`config.mk`:
```
export PLATFORM = asap7
export DESIGN_NAME = imm_pack
export DESIGN_NICKNAME = d
export VERILOG_FILES = /design/src/rtl/imm_pkg.sv /design/src/rtl/imm_fit_check.sv /design/src/rtl/imm_pack.sv
export SDC_FILE = /design/constraint.sdc
export NUM_CORES = 1
export LEC_CHECK = 0
export ABC_CLOCK_PERIOD_IN_PS = 660
export BUFFER_PORTS_ARGS = -buffer_cell BUFx2_ASAP7_75t_R
export CORE_MARGIN = 1
export CORE_UTILIZATION = 40
export CORNER = WC
export CTS_BUF_LIST = BUFx8_ASAP7_75t_R
export DETAILED_ROUTE_END_ITERATION = 16
export HOLD_SLACK_MARGIN = 10.0
export SLEW_MARGIN = 10
export SYNTH_ARGS = -nofsm -noshare
export SYNTH_HDL_FRONTEND = slang
export SYNTH_HIERARCHICAL = 1
export SYNTH_MINIMUM_KEEP_SIZE = 0
export SYNTH_SLANG_ARGS = --single-unit
```
`constraint.sdc`:
```
# times in ps, capacitances in fF
create_clock -name clk -period 660 [get_ports clk]
set_input_delay 33 -clock clk [delete_from_list [all_inputs] [get_ports clk]]
set_output_delay 33 -clock clk [all_outputs]
set_load 5 [all_outputs]
```
`src/rtl/imm_pkg.sv`:
```
// Shared widths, limits and the buffered result type for the immediate packer.
package imm_pkg;

   localparam int unsigned IMM_W  = 21;
   localparam int unsigned DATA_W = 32;

   localparam logic [IMM_W-1:0] IMM_MAX = 21'h0FFFFF;
   localparam logic [IMM_W-1:0] IMM_MIN = 21'h100000;

   // One packed result: immediate field plus its overflow flag.
   typedef struct packed {
      logic [IMM_W-1:0] imm;
      logic             ovf;
   } imm_res_t;

endpackage

```
`src/rtl/imm_fit_check.sv`:
```
// Combinational 21-bit fit test and pack of a 32-bit signed value.
// IMM_PACK_SAT_EN: when defined, non-fitting values clamp to IMM_MAX/IMM_MIN
// instead of being truncated.
module imm_fit_check
   import imm_pkg::*;
(
   input  logic [DATA_W-1:0] i_val,
   output imm_res_t          o_res_c
);

   logic w_fit;

   // Fits iff the upper 12 bits are a pure sign extension of bit 20.
   always_comb begin
      w_fit = (&i_val[DATA_W-1:IMM_W-1]) | ~(|i_val[DATA_W-1:IMM_W-1]);
      o_res_c.ovf = ~w_fit;
`ifdef IMM_PACK_SAT_EN
      if (w_fit) begin
         o_res_c.imm = i_val[IMM_W-1:0];
      end else if (i_val[DATA_W-1]) begin
         o_res_c.imm = IMM_MIN;
      end else begin
         o_res_c.imm = IMM_MAX;
      end
`else
      o_res_c.imm = i_val[IMM_W-1:0];
`endif
   end

endmodule

```
`src/rtl/imm_pack.sv`:
```
// Streams 32-bit signed values into 21-bit immediates through a 2-entry
// output skid buffer, with sticky and saturating-count overflow status.
// IMM_PACK_SAT_EN: saturate non-fitting values (see imm_fit_check).
module imm_pack
   import imm_pkg::*;
#(
   parameter int unsigned CNT_W = 16
) (
   input  logic              clk,
   input  logic              rst,
   input  logic              in_valid,
   output logic              in_ready,
   input  logic [DATA_W-1:0] in_val,
   output logic              out_valid,
   input  logic              out_ready,
   output logic [IMM_W-1:0]  out_imm,
   output logic              out_ovf,
   input  logic              clr_ovf,
   output logic              ovf_sticky,
   output logic [CNT_W-1:0]  ovf_count
);

   imm_res_t         w_res;
   imm_res_t         r_out;
   imm_res_t         r_skid;
   imm_res_t         w_out_nxt;
   imm_res_t         w_skid_nxt;
   logic             r_out_valid;
   logic             r_skid_full;
   logic             r_in_ready;
   logic             w_out_valid_nxt;
   logic             w_skid_full_nxt;
   logic             w_in_xfer;
   logic             w_out_xfer;
   logic             w_ovf_evt;
   logic             r_sticky;
   logic [CNT_W-1:0] r_count;
   logic             w_sticky_nxt;
   logic [CNT_W-1:0] w_count_nxt;

   imm_fit_check u_fit (
      .i_val   (in_val),
      .o_res_c (w_res)
   );

   assign w_in_xfer  = in_valid & r_in_ready;
   assign w_out_xfer = r_out_valid & out_ready;
   assign w_ovf_evt  = w_in_xfer & w_res.ovf;

   // Skid buffer next state: refill OUT from input or SKID, park in SKID when stalled.
   always_comb begin
      w_out_nxt       = r_out;
      w_out_valid_nxt = r_out_valid;
      w_skid_nxt      = r_skid;
      w_skid_full_nxt = r_skid_full;
      if (!r_out_valid || (w_out_xfer && !r_skid_full)) begin
         if (w_in_xfer) begin
            w_out_nxt       = w_res;
            w_out_valid_nxt = 1'b1;
         end else begin
            w_out_valid_nxt = 1'b0;
         end
      end else if (!w_out_xfer) begin
         if (w_in_xfer) begin
            w_skid_nxt      = w_res;
            w_skid_full_nxt = 1'b1;
         end
      end else begin
         // SKID full implies in_ready=0, so no new value competes here.
         w_out_nxt       = r_skid;
         w_skid_full_nxt = 1'b0;
      end
   end

   // Overflow status next state; a new event takes priority over a clear.
   always_comb begin
      w_sticky_nxt = r_sticky;
      w_count_nxt  = r_count;
      if (w_ovf_evt) begin
         w_sticky_nxt = 1'b1;
         if (clr_ovf) begin
            w_count_nxt = CNT_W'(1);
         end else if (!(&r_count)) begin
            w_count_nxt = r_count + CNT_W'(1);
         end
      end else if (clr_ovf) begin
         w_sticky_nxt = 1'b0;
         w_count_nxt  = '0;
      end
   end

   // Buffer and status registers; in_ready tracks the next SKID occupancy.
   always_ff @(posedge clk or posedge rst) begin
      if (rst) begin
         r_out       <= '0;
         r_skid      <= '0;
         r_out_valid <= 1'b0;
         r_skid_full <= 1'b0;
         r_in_ready  <= 1'b1;
         r_sticky    <= 1'b0;
         r_count     <= '0;
      end else begin
         r_out       <= w_out_nxt;
         r_skid      <= w_skid_nxt;
         r_out_valid <= w_out_valid_nxt;
         r_skid_full <= w_skid_full_nxt;
         r_in_ready  <= ~w_skid_full_nxt;
         r_sticky    <= w_sticky_nxt;
         r_count     <= w_count_nxt;
      end
   end

   assign in_ready   = r_in_ready;
   assign out_valid  = r_out_valid;
   assign out_imm    = r_out.imm;
   assign out_ovf    = r_out.ovf;
   assign ovf_sticky = r_sticky;
   assign ovf_count  = r_count;

endmodule

```
### Word level (Yosys, flattened, before mapping)

Cells that the tools add are included.

| word-level totals | value |
|---|---|
| bits of input ports | 37 |
| word-level logic and storage cells | 46 |
| bits in registers | 64 |

| operators by class | value |
|---|---|
| bitwise operators | 9 |
| eq/ne operators | 2 |
| reductions and logical operators | 12 |
| add/subtract/negate cells | 1 |
| multiplexer cells | 13 |

Operator list:

| cell | count |
|---|---|
| 22-bit two-way mux | 3 |
| 16-bit two-way mux | 4 |
| 16-bit by 1-bit adder with 16-bit output, second input constant | 1 |
| 16-bit AND reduction | 1 |
| 12-bit AND reduction | 1 |
| 12-bit OR reduction | 1 |
| 1-bit two-way mux | 6 |
| 1-bit NOT | 5 |
| 2-bit != test, second input constant | 2 |
| 2-bit AND reduction | 2 |
| 2-bit nonzero test | 2 |
| 1-bit AND | 3 |
| 3-bit AND reduction | 1 |
| 1-bit logical NOT | 2 |
| 1-bit logical AND | 1 |
| 1-bit logical OR | 1 |
| 1-bit OR | 1 |

### Depth between registers and ports, before layout

Gate-level depths: netlist (run 1).

| depth | value |
|---|---|
| word-level depth | 7 |
| depth in mapped cells | 9 |
| depth with buffers taken out | 8 |

### Modules after synthesis

The synthesis (run 1) kept the hierarchy.

By module, submodules not included:

| module | area each (um^2) | cells an instance | times used |
|---|---|---|---|
| imm_pack | 48.172 | 343 | 1 |
| imm_fit_check | 2.435 | 29 | 1 |

### Least setup slack after synthesis (run 1)

Ideal clock, no wire load.

| timing path | value |
|---|---|
| path kind | register to register |
| start | register r_count[1], in the netlist ovf_count[1] |
| end | register r_count[4], in the netlist ovf_count[4] |
| slack | 183.7 ps |
| data arrival time | 465.7 ps |
| buffers on the path | 2 |
| period minus slack after synthesis | 476.3 ps |
| data required time | 649.4 ps |
| stages on the path, launching flop included | 8 |
| cell sequence | DFFASRHQNx1 > OR4x2 > OR4x1 > BUFx6f > OA31x2 > AO21x1 > OA211x2 > BUFx6f |

| on the way | value |
|---|---|
| longest elaborated chain between the ends | 4 |

RTL lines:

| element | RTL line | RTL |
|---|---|---|
| start: declaration | imm_pack.sv:37 | `logic [CNT_W-1:0] r_count;` |
| start signal: assignment | imm_pack.sv:109 | `r_count <= w_count_nxt;` |
| 16-bit by 1-bit adder with 16-bit output | imm_pack.sv:84 | `w_count_nxt = r_count + CNT_W'(1);` |
| 16-bit two-way mux | imm_pack.sv:83 | `end else if (!(&r_count)) begin` |
| 16-bit two-way mux | imm_pack.sv:81 | `if (clr_ovf) begin` |
| 16-bit two-way mux | imm_pack.sv:79 | `if (w_ovf_evt) begin` |

Parallel ways exist; a longest one is shown, timed or not. The select of a mux whose other input is x is not followed.
A chain may end at the register's enable or synchronous reset.

### Final worst setup path (run 1)

| timing path | value |
|---|---|
| start | register r_count[0], in the netlist ovf_count[0] |
| end | register r_count[1], in the netlist ovf_count[1] |

The elaborated chain is that of the path after synthesis.

==> results of run 1 <==
layer usage:
| layer | vias to the layer above | part of all wire (%) | track usage (%) |
|---|---|---|---|
| M1 | 1400 | - | - |
| M2 | 1934 | 40 | 15.57 |
| M3 | 183 | 47 | 13.23 |
| M4 | 55 | 7.9 | 2.271 |
| M5 | 0 | 5.3 | 3.636 |
| M6 | 0 | 0 | 0 |
| M7 | - | 0 | 0 |
cells in the final DEF, fill, tap and decap left out, drive strengths merged:
master     count
DFFASRHQN     64
BUF          115
OA21          33
AND4           4
OR4           12
OAI21          4
OA211          2
NOR3           2
AOI221         1
AND5           1
TIEHI         64
AND2           3
INV           53
AND3           4
AOI211         2
OAI22          1
NAND3          1
NAND2         24
NOR2          50
AO21          56
OA31           1
OR3            8
OR2            4
AOI21          3
OR5            1
sequential cells by signal, summed over array words and instances (netlist names):
register	cells
r_skid_full	1
ovf_sticky	1
ovf_count	16
in_ready	1
r_skid	22
out_ovf	1
out_imm	21
out_valid	1
where the power goes:
part	internal [mW]	switching [mW]
Sequential	0.132	0.0262
Combinational	0.0870	0.109
Clock	0.0420	0.0329
Total	0.261	0.168
cell type report:
type | instances | area (µm²)
Timing Repair Buffer | 105 | 7.727
Inverter | 47 | 2.085
Clock inverter | 6 | 0.3353
Tie cell | 64 | 2.799
Sequential cell | 64 | 24.26
Clock buffer | 10 | 1.750
Tap cell | 82 | 2.391
Fill cell | 697 | 61.53
Multi-Input combinational cell | 217 | 20.86
stage by stage:
stage	hold slack, ps	cell area [µm²]
finish	8.738	62.21
global route	16.32	62.21
CTS	13.97	62.21
detailed placement	75.62	58.38
global placement	75.71	58.38
floorplan	48.62	53.36
logic make-up (layout without fill, tap and decap cells):
| family | count (synthesis) | count (layout) |
|---|---|---|
| AO/OA/AOI/OAI | 103 | 103 |
| buffers and inverters | 90 | 168 |
| flip-flops | 64 | 64 |
| other | 1 | 64 |
| AND/OR/NAND/NOR | 114 | 114 |
what timing repair did:
action,4_1_cts,5_1_grt
hold buffers,24,0
setup buffers,0,0
hold endpoints to repair,25,0
final timing paths:
path	end	from	slack, ps	depth (start not counted)
setup / recovery	ovf_count[1]$_DFFE_PP0P_	ovf_count[0]$_DFFE_PP0P_	173	5
hold / removal	ovf_count[5]$_DFFE_PP0P_	rst	9	2
setup reg to reg	ovf_count[1]$_DFFE_PP0P_	ovf_count[0]$_DFFE_PP0P_	173	5
hold reg to reg	ovf_count[15]$_DFFE_PP0P_	ovf_count[15]$_DFFE_PP0P_	92	1
max in group asynchronous	ovf_count[9]$_DFFE_PP0P_	rst	469	3
min in group clk	r_skid[9]$_DFFE_PP0P_	in_val[8]	20	3
worst max-delay path, cell delays in order (launching register included):
cell and delay (ps):
DFFASRHQNx1 117, OR4x2 96, OR4x1 98, OR3x1 77
AO21x1 45, OAI21x1 18
==> out/results.ini, run 1 <==
[sta]
fin_crit_sh_pct = 73.80
tightest_slew_ps = 223.4
setup_tns_ps = 0
fmax_mhz = 2053
relSlewSlack_pct = 30.17
hold_viol = 0
fin_ws_ps = 172.9
period_minus_slack_ps = 487.1
fin_skew_ps = 3.783
setup_violations = 0
drv_slew = 0
rsz0062_at_grt = false

[layout]
layout.cells.non_filler = 595
antenna_cells = 0
drive_gt1_share_pct = 33.14
fin_util_pct = 50.28
syn2layout_area_growth_pct = 22.93
fin_nets = 545

[placed_design]
gp_congestion = 0.5139
portBuffers = 77
place_inst = 555
place_ws_ps = 175.3
dp_hpwl_um = 681.7

[die]
die_area_um2 = 175.5
rows = 41
io_pins = 78
coreArea_um2 = 123.7
start_util_pct = 40.90
die_x_um = 13.25
die_h_um = 13.25

[routing]
wl_m2_um = 382
ant_nets = 0
drc = 0
dr_wl_m3_um = 444
drt_iter0_drc = 55
drt_wl_total_um = 952
vias_per_cell = 6.003
wl_m4_um = 75
dr.pass1.iters = 4
routed-via-count = 3572
wire_per_inst_um = 1.600

[cts]
clock_latency_ps = 74
cts_tree = done
cts-htree-levels = 3
cts.sink_count = 64
cts_buffers = 9
clock_path_buffers = 2
ctsResizeCount = 0
cts_root_buf = BUFx8
path_clk_slew_ps = 22

[global_route]
grt_usage_pct = 7.001
grt_pass1_vias = 3480
grt_max_degree = 46
grt.overflow.total = 0
grt_pass1_wl_mm = 1.610

[yosys]
avgSynthCellArea_um2 = 0.1360
yosys.area.top_type = DFFASRHQNx1
yosysWarnings = 33
synth-async-reset-ratio_pct = 100.0
synth_top_area_share_pct = 47.94
synthCells = 372
synth_ff_type = DFFASRHQNx1
yosysSeqAreaShare_pct = 47.94
ys_ff_latch = 64
synth_xor_area_share_pct = 0
yosys.area_share.simple_pct = 20.97
synth-compound-area-share_pct = 20.22
synth_fa_ha_area_share_pct = 0
synth_comb_area_leader = simple AND/OR/NAND/NOR gates
synth_most_common_cell = DFFASRHQNx1
synth_cell_types = 30
yosys-top-cells-count = DFFASRHQNx1 (64), AO21x1 (56), NOR2x1 (50), INVx1 (47), BUFx2 (39)
synth_area_leaders = DFFASRHQNx1 (48%), AO21x1 (9.7%), NOR2x1 (8.6%), OA21x2 (6.7%), BUFx2 (5.6%)
syn-cell-area_um2 = 50.61

[power_and_ir_drop]
p_leak_nw = 582.6
ir_drop_v = 0.002457
power_mw = 0.4291
power_density_mw_per_mm2 = 6898

[worst_setup_path]
arrival_ps = 528
critPathLaunchType = flop
crit_type = reg -> reg
cp.required_ps = 701
crit_path_end_kind = flop
crit_path_max_fanout = 8

[run_status]
status = finished clean

[flow_run]
cap_violations = 0

[min_path]
hp-class = in -> async

Power figures use the tool's default switching activity.
==> run 2: changes to the inputs <==
- ABC_CLOCK_PERIOD_IN_PS: 660 -> 460
- clock period: 660 -> 460 ps (I/O delays scaled with it)
==> run 2 against run 1 <==
Net effect:
- first-iteration DRC count unchanged
- wire length rose by 5.1%
- power grew 48%
- clock skew increased by 0.66 ps
- fmax up 10%
- worst setup slack got worse by 160 ps
- sequential share of layout area fell by 1.5 points
- cell area grew 4.0%
- critical endpoint is now ovf_count[13]$_DFFE_PP0P_
- largest cell class unchanged
==> out/results.ini, run 2 (synthesized netlist as in run 1, its figures left out) <==
[routing]
drt_iter0_drc = 55
dr.pass1.iters = 4
drc = 0
vias_per_cell = 5.913
ant_nets = 0
wl_m2_um = 396
routed-via-count = 3690
dr_wl_m3_um = 484
drt_wl_total_mm = 1.001
wire_per_inst_um = 1.604
wl_m4_um = 68

[placed_design]
place_ws_ps = 0.8835
gp_congestion = 0.5263
dp_hpwl_um = 713.4
portBuffers = 77

[power_and_ir_drop]
ir_drop_v = 0.003517
p_leak_nw = 626.5
power_mw = 0.6332
power_density_mw_per_mm2 = 9786

[die]
die_h_um = 13.25
start_util_pct = 40.90
die_area_um2 = 175.5
die_x_um = 13.25
coreArea_um2 = 123.7
rows = 41
io_pins = 78

[sta]
hold_viol = 0
setup_violations = 0
fin_ws_ps = 17.31
finalHoldWorstSlack_ps = 12.57
fmax_mhz = 2259
relSlewSlack_pct = 35.82
period_minus_slack_ps = 442.7
tightest_slew_ps = 205.4
fin_skew_ps = 4.441
setup_tns_ps = 0
drv_slew = 0
fin_crit_sh_pct = 96.24
rsz0062_at_grt = false

[global_route]
grt_pass1_vias = 3678
grt_pass1_wl_mm = 1.676
grt.overflow.total = 0
grt_max_degree = 46
grt_usage_pct = 7.271

[layout]
syn2layout_area_growth_pct = 27.86
fill_cells = 738
drive_gt1_share_pct = 36.90
top_register = r_skid
antenna_cells = 0
layout_commonest_cell = BUFx2
final_cell_mix = BUFx2 (128), DFFASRHQNx1 (64), TIEHIx1 (64), AO21x1 (55), NOR2x1 (50)
fin_nets = 574
fin_util_pct = 52.29
largest_reg_flops = 22

[worst_setup_path]
arrival_ps = 485
crit_path_max_fanout = 9
crit_path_end_kind = flop
regToRegSetupSlack_ps = 17
critPathLaunchType = flop
cp.required_ps = 502
crit_type = reg -> reg

[cts]
post_cts.repair.setup_buffers = 0
path_clk_slew_ps = 22
cts_buffers = 9
cts-htree-levels = 3
clock_latency_ps = 74
clock_path_buffers = 2
cts_tree = done
cts_root_buf = BUFx8
cts.sink_count = 64

[min_path]
hp-class = in -> async

[run_status]
status = finished clean

[flow_run]
cap_violations = 0

-- run 2: final cells by class --
type / count / area [µm²] / share of cell area [%]
clock buffers: 12 / 2.100 / 3.245
clock inverters: 4 / 0.2333 / 0.3605
inverters: 47 / 2.085 / 3.222
multi-input cells: 217 / 20.86 / 32.24
flip-flops and latches: 64 / 24.26 / 37.49
well taps: 82 / 2.391 / 3.695
tie cells: 64 / 2.799 / 4.326
repair buffers: 134 / 9.973 / 15.41
-- run 2: path summary, 6_finish.rpt --
| check | start | end | cells past startpoint |
|---|---|---|---|
| hold / removal | rst | ovf_count[11]$_DFFE_PP0P_ | 3 |
| max in group asynchronous | rst | r_skid[7]$_DFFE_PP0P_ | 4 |
| setup reg to reg | ovf_count[10]$_DFFE_PP0P_ | ovf_count[13]$_DFFE_PP0P_ | 5 |
| hold reg to reg | ovf_count[15]$_DFFE_PP0P_ | ovf_count[15]$_DFFE_PP0P_ | 1 |
| min in group clk | in_val[18] | r_skid[19]$_DFFE_PP0P_ | 3 |
| setup / recovery | ovf_count[10]$_DFFE_PP0P_ | ovf_count[13]$_DFFE_PP0P_ | 5 |
-- run 2: critical path, stage by stage, from the launching register on --
cell,delay (ps)
DFFASRHQNx1,96
OR4x1,73
OR4x1,96
OA31x2,72
OAI22x1,33
OA21x2,40
-- run 2: per-stage QoR --
stage | std cells | area (µm²)
floorplan | 435 | 53.36
global placement | 571 | 59.68
detailed placement | 571 | 59.68
CTS | 621 | 64.49
global route | 624 | 64.71
finish | 624 | 64.71
-- run 2: metal layers --
metal  share of wire [%]  track usage (%)  vias to the layer above
M1                     -                -                     1458
M2                    40            15.87                     2005
M3                    48            14.46                      173
M4                   6.8            2.204                       54
M5                   5.0            3.310                        0
M6                     0                0                        0
M7                     0                0                        -
-- run 2: report_power, final --
group          total [mW]  switching [mW]  internal (mW)
Clock               0.117          0.0462         0.0708
Sequential          0.225          0.0361          0.189
Combinational       0.291           0.160          0.131
-- run 2: what timing repair did --
| item | CTS | global route |
|---|---|---|
| hold endpoints to repair | 75 | 3 |
| hold buffers | 34 | 3 |
| gates resized for setup | 0 | 0 |
==> run 3: changes to the inputs <==
- ABC_CLOCK_PERIOD_IN_PS: 460 -> unset
- CORE_UTILIZATION: 40 -> 35
==> run 3 against run 2 <==
Net effect:
- clock skew shrank 0.35 ps
- global-route usage fell by 0.51 points
- clock power fell by 4%
==> out/results.ini, run 3 (synthesized netlist as in run 1, its figures left out) <==
[placed_design]
post_dp_cell_area_um2 = 60.08
place_inst = 579
place_ws_ps = 20.21
dp_hpwl_um = 729.9
portBuffers = 77
gp_congestion = 0.5318

[worst_setup_path]
regToRegSetupSlack_ps = 21
r2r_end = ovf_count[15]$_DFFE_PP0P_
crit_type = reg -> reg
cp.required_ps = 502
arrival_ps = 480
crit_path_max_fanout = 7
rr_startpoint = ovf_count[9]$_DFFE_PP0P_
critPathLaunchType = flop
crit_path_end_kind = flop
reg2regPathDepth = 5

[power_and_ir_drop]
p_leak_nw = 635.1
power_mw = 0.6321
ir_drop_v = 0.002379
power_density_mw_per_mm2 = 9635

[global_route]
grt.overflow.total = 0
grt_max_degree = 45
grt_pass1_vias = 3728
grt_usage_pct = 6.761
grt_pass1_wl_mm = 1.695

[sta]
finalHoldWorstSlack_ps = 9.692
tightest_slew_ps = 207.6
fin_ws_ps = 21.45
period_minus_slack_ps = 438.6
hold_viol = 0
fin_crit_sh_pct = 95.34
fmax_mhz = 2280
drv_slew = 0
setup_violations = 0
fin_skew_ps = 4.093
rsz0062_at_grt = false
setup_tns_ps = 0
relSlewSlack_pct = 35.11

[layout]
layout.cells.non_filler = 641
top_register = r_skid
syn2layout_area_growth_pct = 29.65
layout_commonest_cell = BUFx2
final_area_um2 = 65.61
fin_nets = 585
fin_util_pct = 46.07
final_cell_mix = BUFx2 (139), DFFASRHQNx1 (64), TIEHIx1 (64), AO21x1 (55), NOR2x1 (50)
largest_reg_flops = 22
antenna_cells = 0
drive_gt1_share_pct = 38.34

[flow_run]
cap_violations = 0

[routing]
wl_m2_um = 392
vias_per_cell = 5.927
wire_per_inst_um = 1.613
dr_wl_m3_um = 499
drt_wl_total_mm = 1.034
routed-via-count = 3799
ant_nets = 0
dr.pass1.iters = 3
drt_iter0_drc = 86
wl_m4_um = 98
drc = 0

[cts]
cts_root_buf = BUFx8
clock_latency_ps = 76
ctsResizeCount = 0
cts_buffers = 9
clock_path_buffers = 2
cts-htree-levels = 3
path_clk_slew_ps = 22
cts_tree = done
cts.sink_count = 64

[min_path]
hp-class = in -> async

[die]
die_area_um2 = 196.7
die_x_um = 14.02
start_util_pct = 35.53
rows = 44
die_h_um = 14.02
io_pins = 78
coreArea_um2 = 142.4

[run_status]
status = finished clean

run 3: changes by cell type in the layout (fill, tap and decap cells not counted), sizes merged:
cell  delta
INV      +2
BUF      +9
run 3: routing by layer:
layer	vias to the layer above	global-route usage (%)	share of wire, %
M1	1480	-	-
M2	2082	14.53	38
M3	193	13.21	48
M4	44	2.460	9.5
M5	0	2.971	4.3
M6	0	0	0
M7	-	0	0
run 3: final cells by class:
class / count / area (µm²)
clock buffers: 10 / 1.750
clock inverters: 6 / 0.4228
fillers: 796 / 76.81
inverters: 47 / 2.085
multi-input cells: 217 / 20.86
flip-flops and latches: 64 / 24.26
well taps: 88 / 2.566
tie cells: 64 / 2.799
repair buffers: 145 / 10.86
run 3: power breakdown:
group          total, mW  internal [mW]  switching, mW
clock network      0.112         0.0613         0.0503
registers          0.226          0.189         0.0365
logic              0.295          0.133          0.161
total              0.632          0.383          0.248
run 3: worst max-delay path by stage:
stage,to,cells past startpoint,startpoint
final,ovf_count[15]$_DFFE_PP0P_,5,ovf_count[9]$_DFFE_PP0P_
after global routing,ovf_count[2]$_DFFE_PP0P_,5,ovf_count[9]$_DFFE_PP0P_
after CTS,ovf_count[7]$_DFFE_PP0P_,5,ovf_count[9]$_DFFE_PP0P_
after detailed placement,ovf_count[15]$_DFFE_PP0P_,5,ovf_count[9]$_DFFE_PP0P_
after global placement,ovf_count[15]$_DFFE_PP0P_,5,ovf_count[9]$_DFFE_PP0P_
after floorplan,ovf_count[4]$_DFFE_PP0P_,7,ovf_count[1]$_DFFE_PP0P_
run 3: repair_timing:
| item | 4_1_cts | 5_1_grt |
|---|---|---|
| setup buffers | 0 | 0 |
| hold buffers | 44 | 2 |
| hold endpoints to repair | 75 | 2 |
run 3: worst max-delay path: stages, from the launching register on:
cell and delay [ps]:
DFFASRHQNx1 97, OR4x1 72, OR4x1 94, BUFx2 50, OR4x2 71, AOI21x1 20
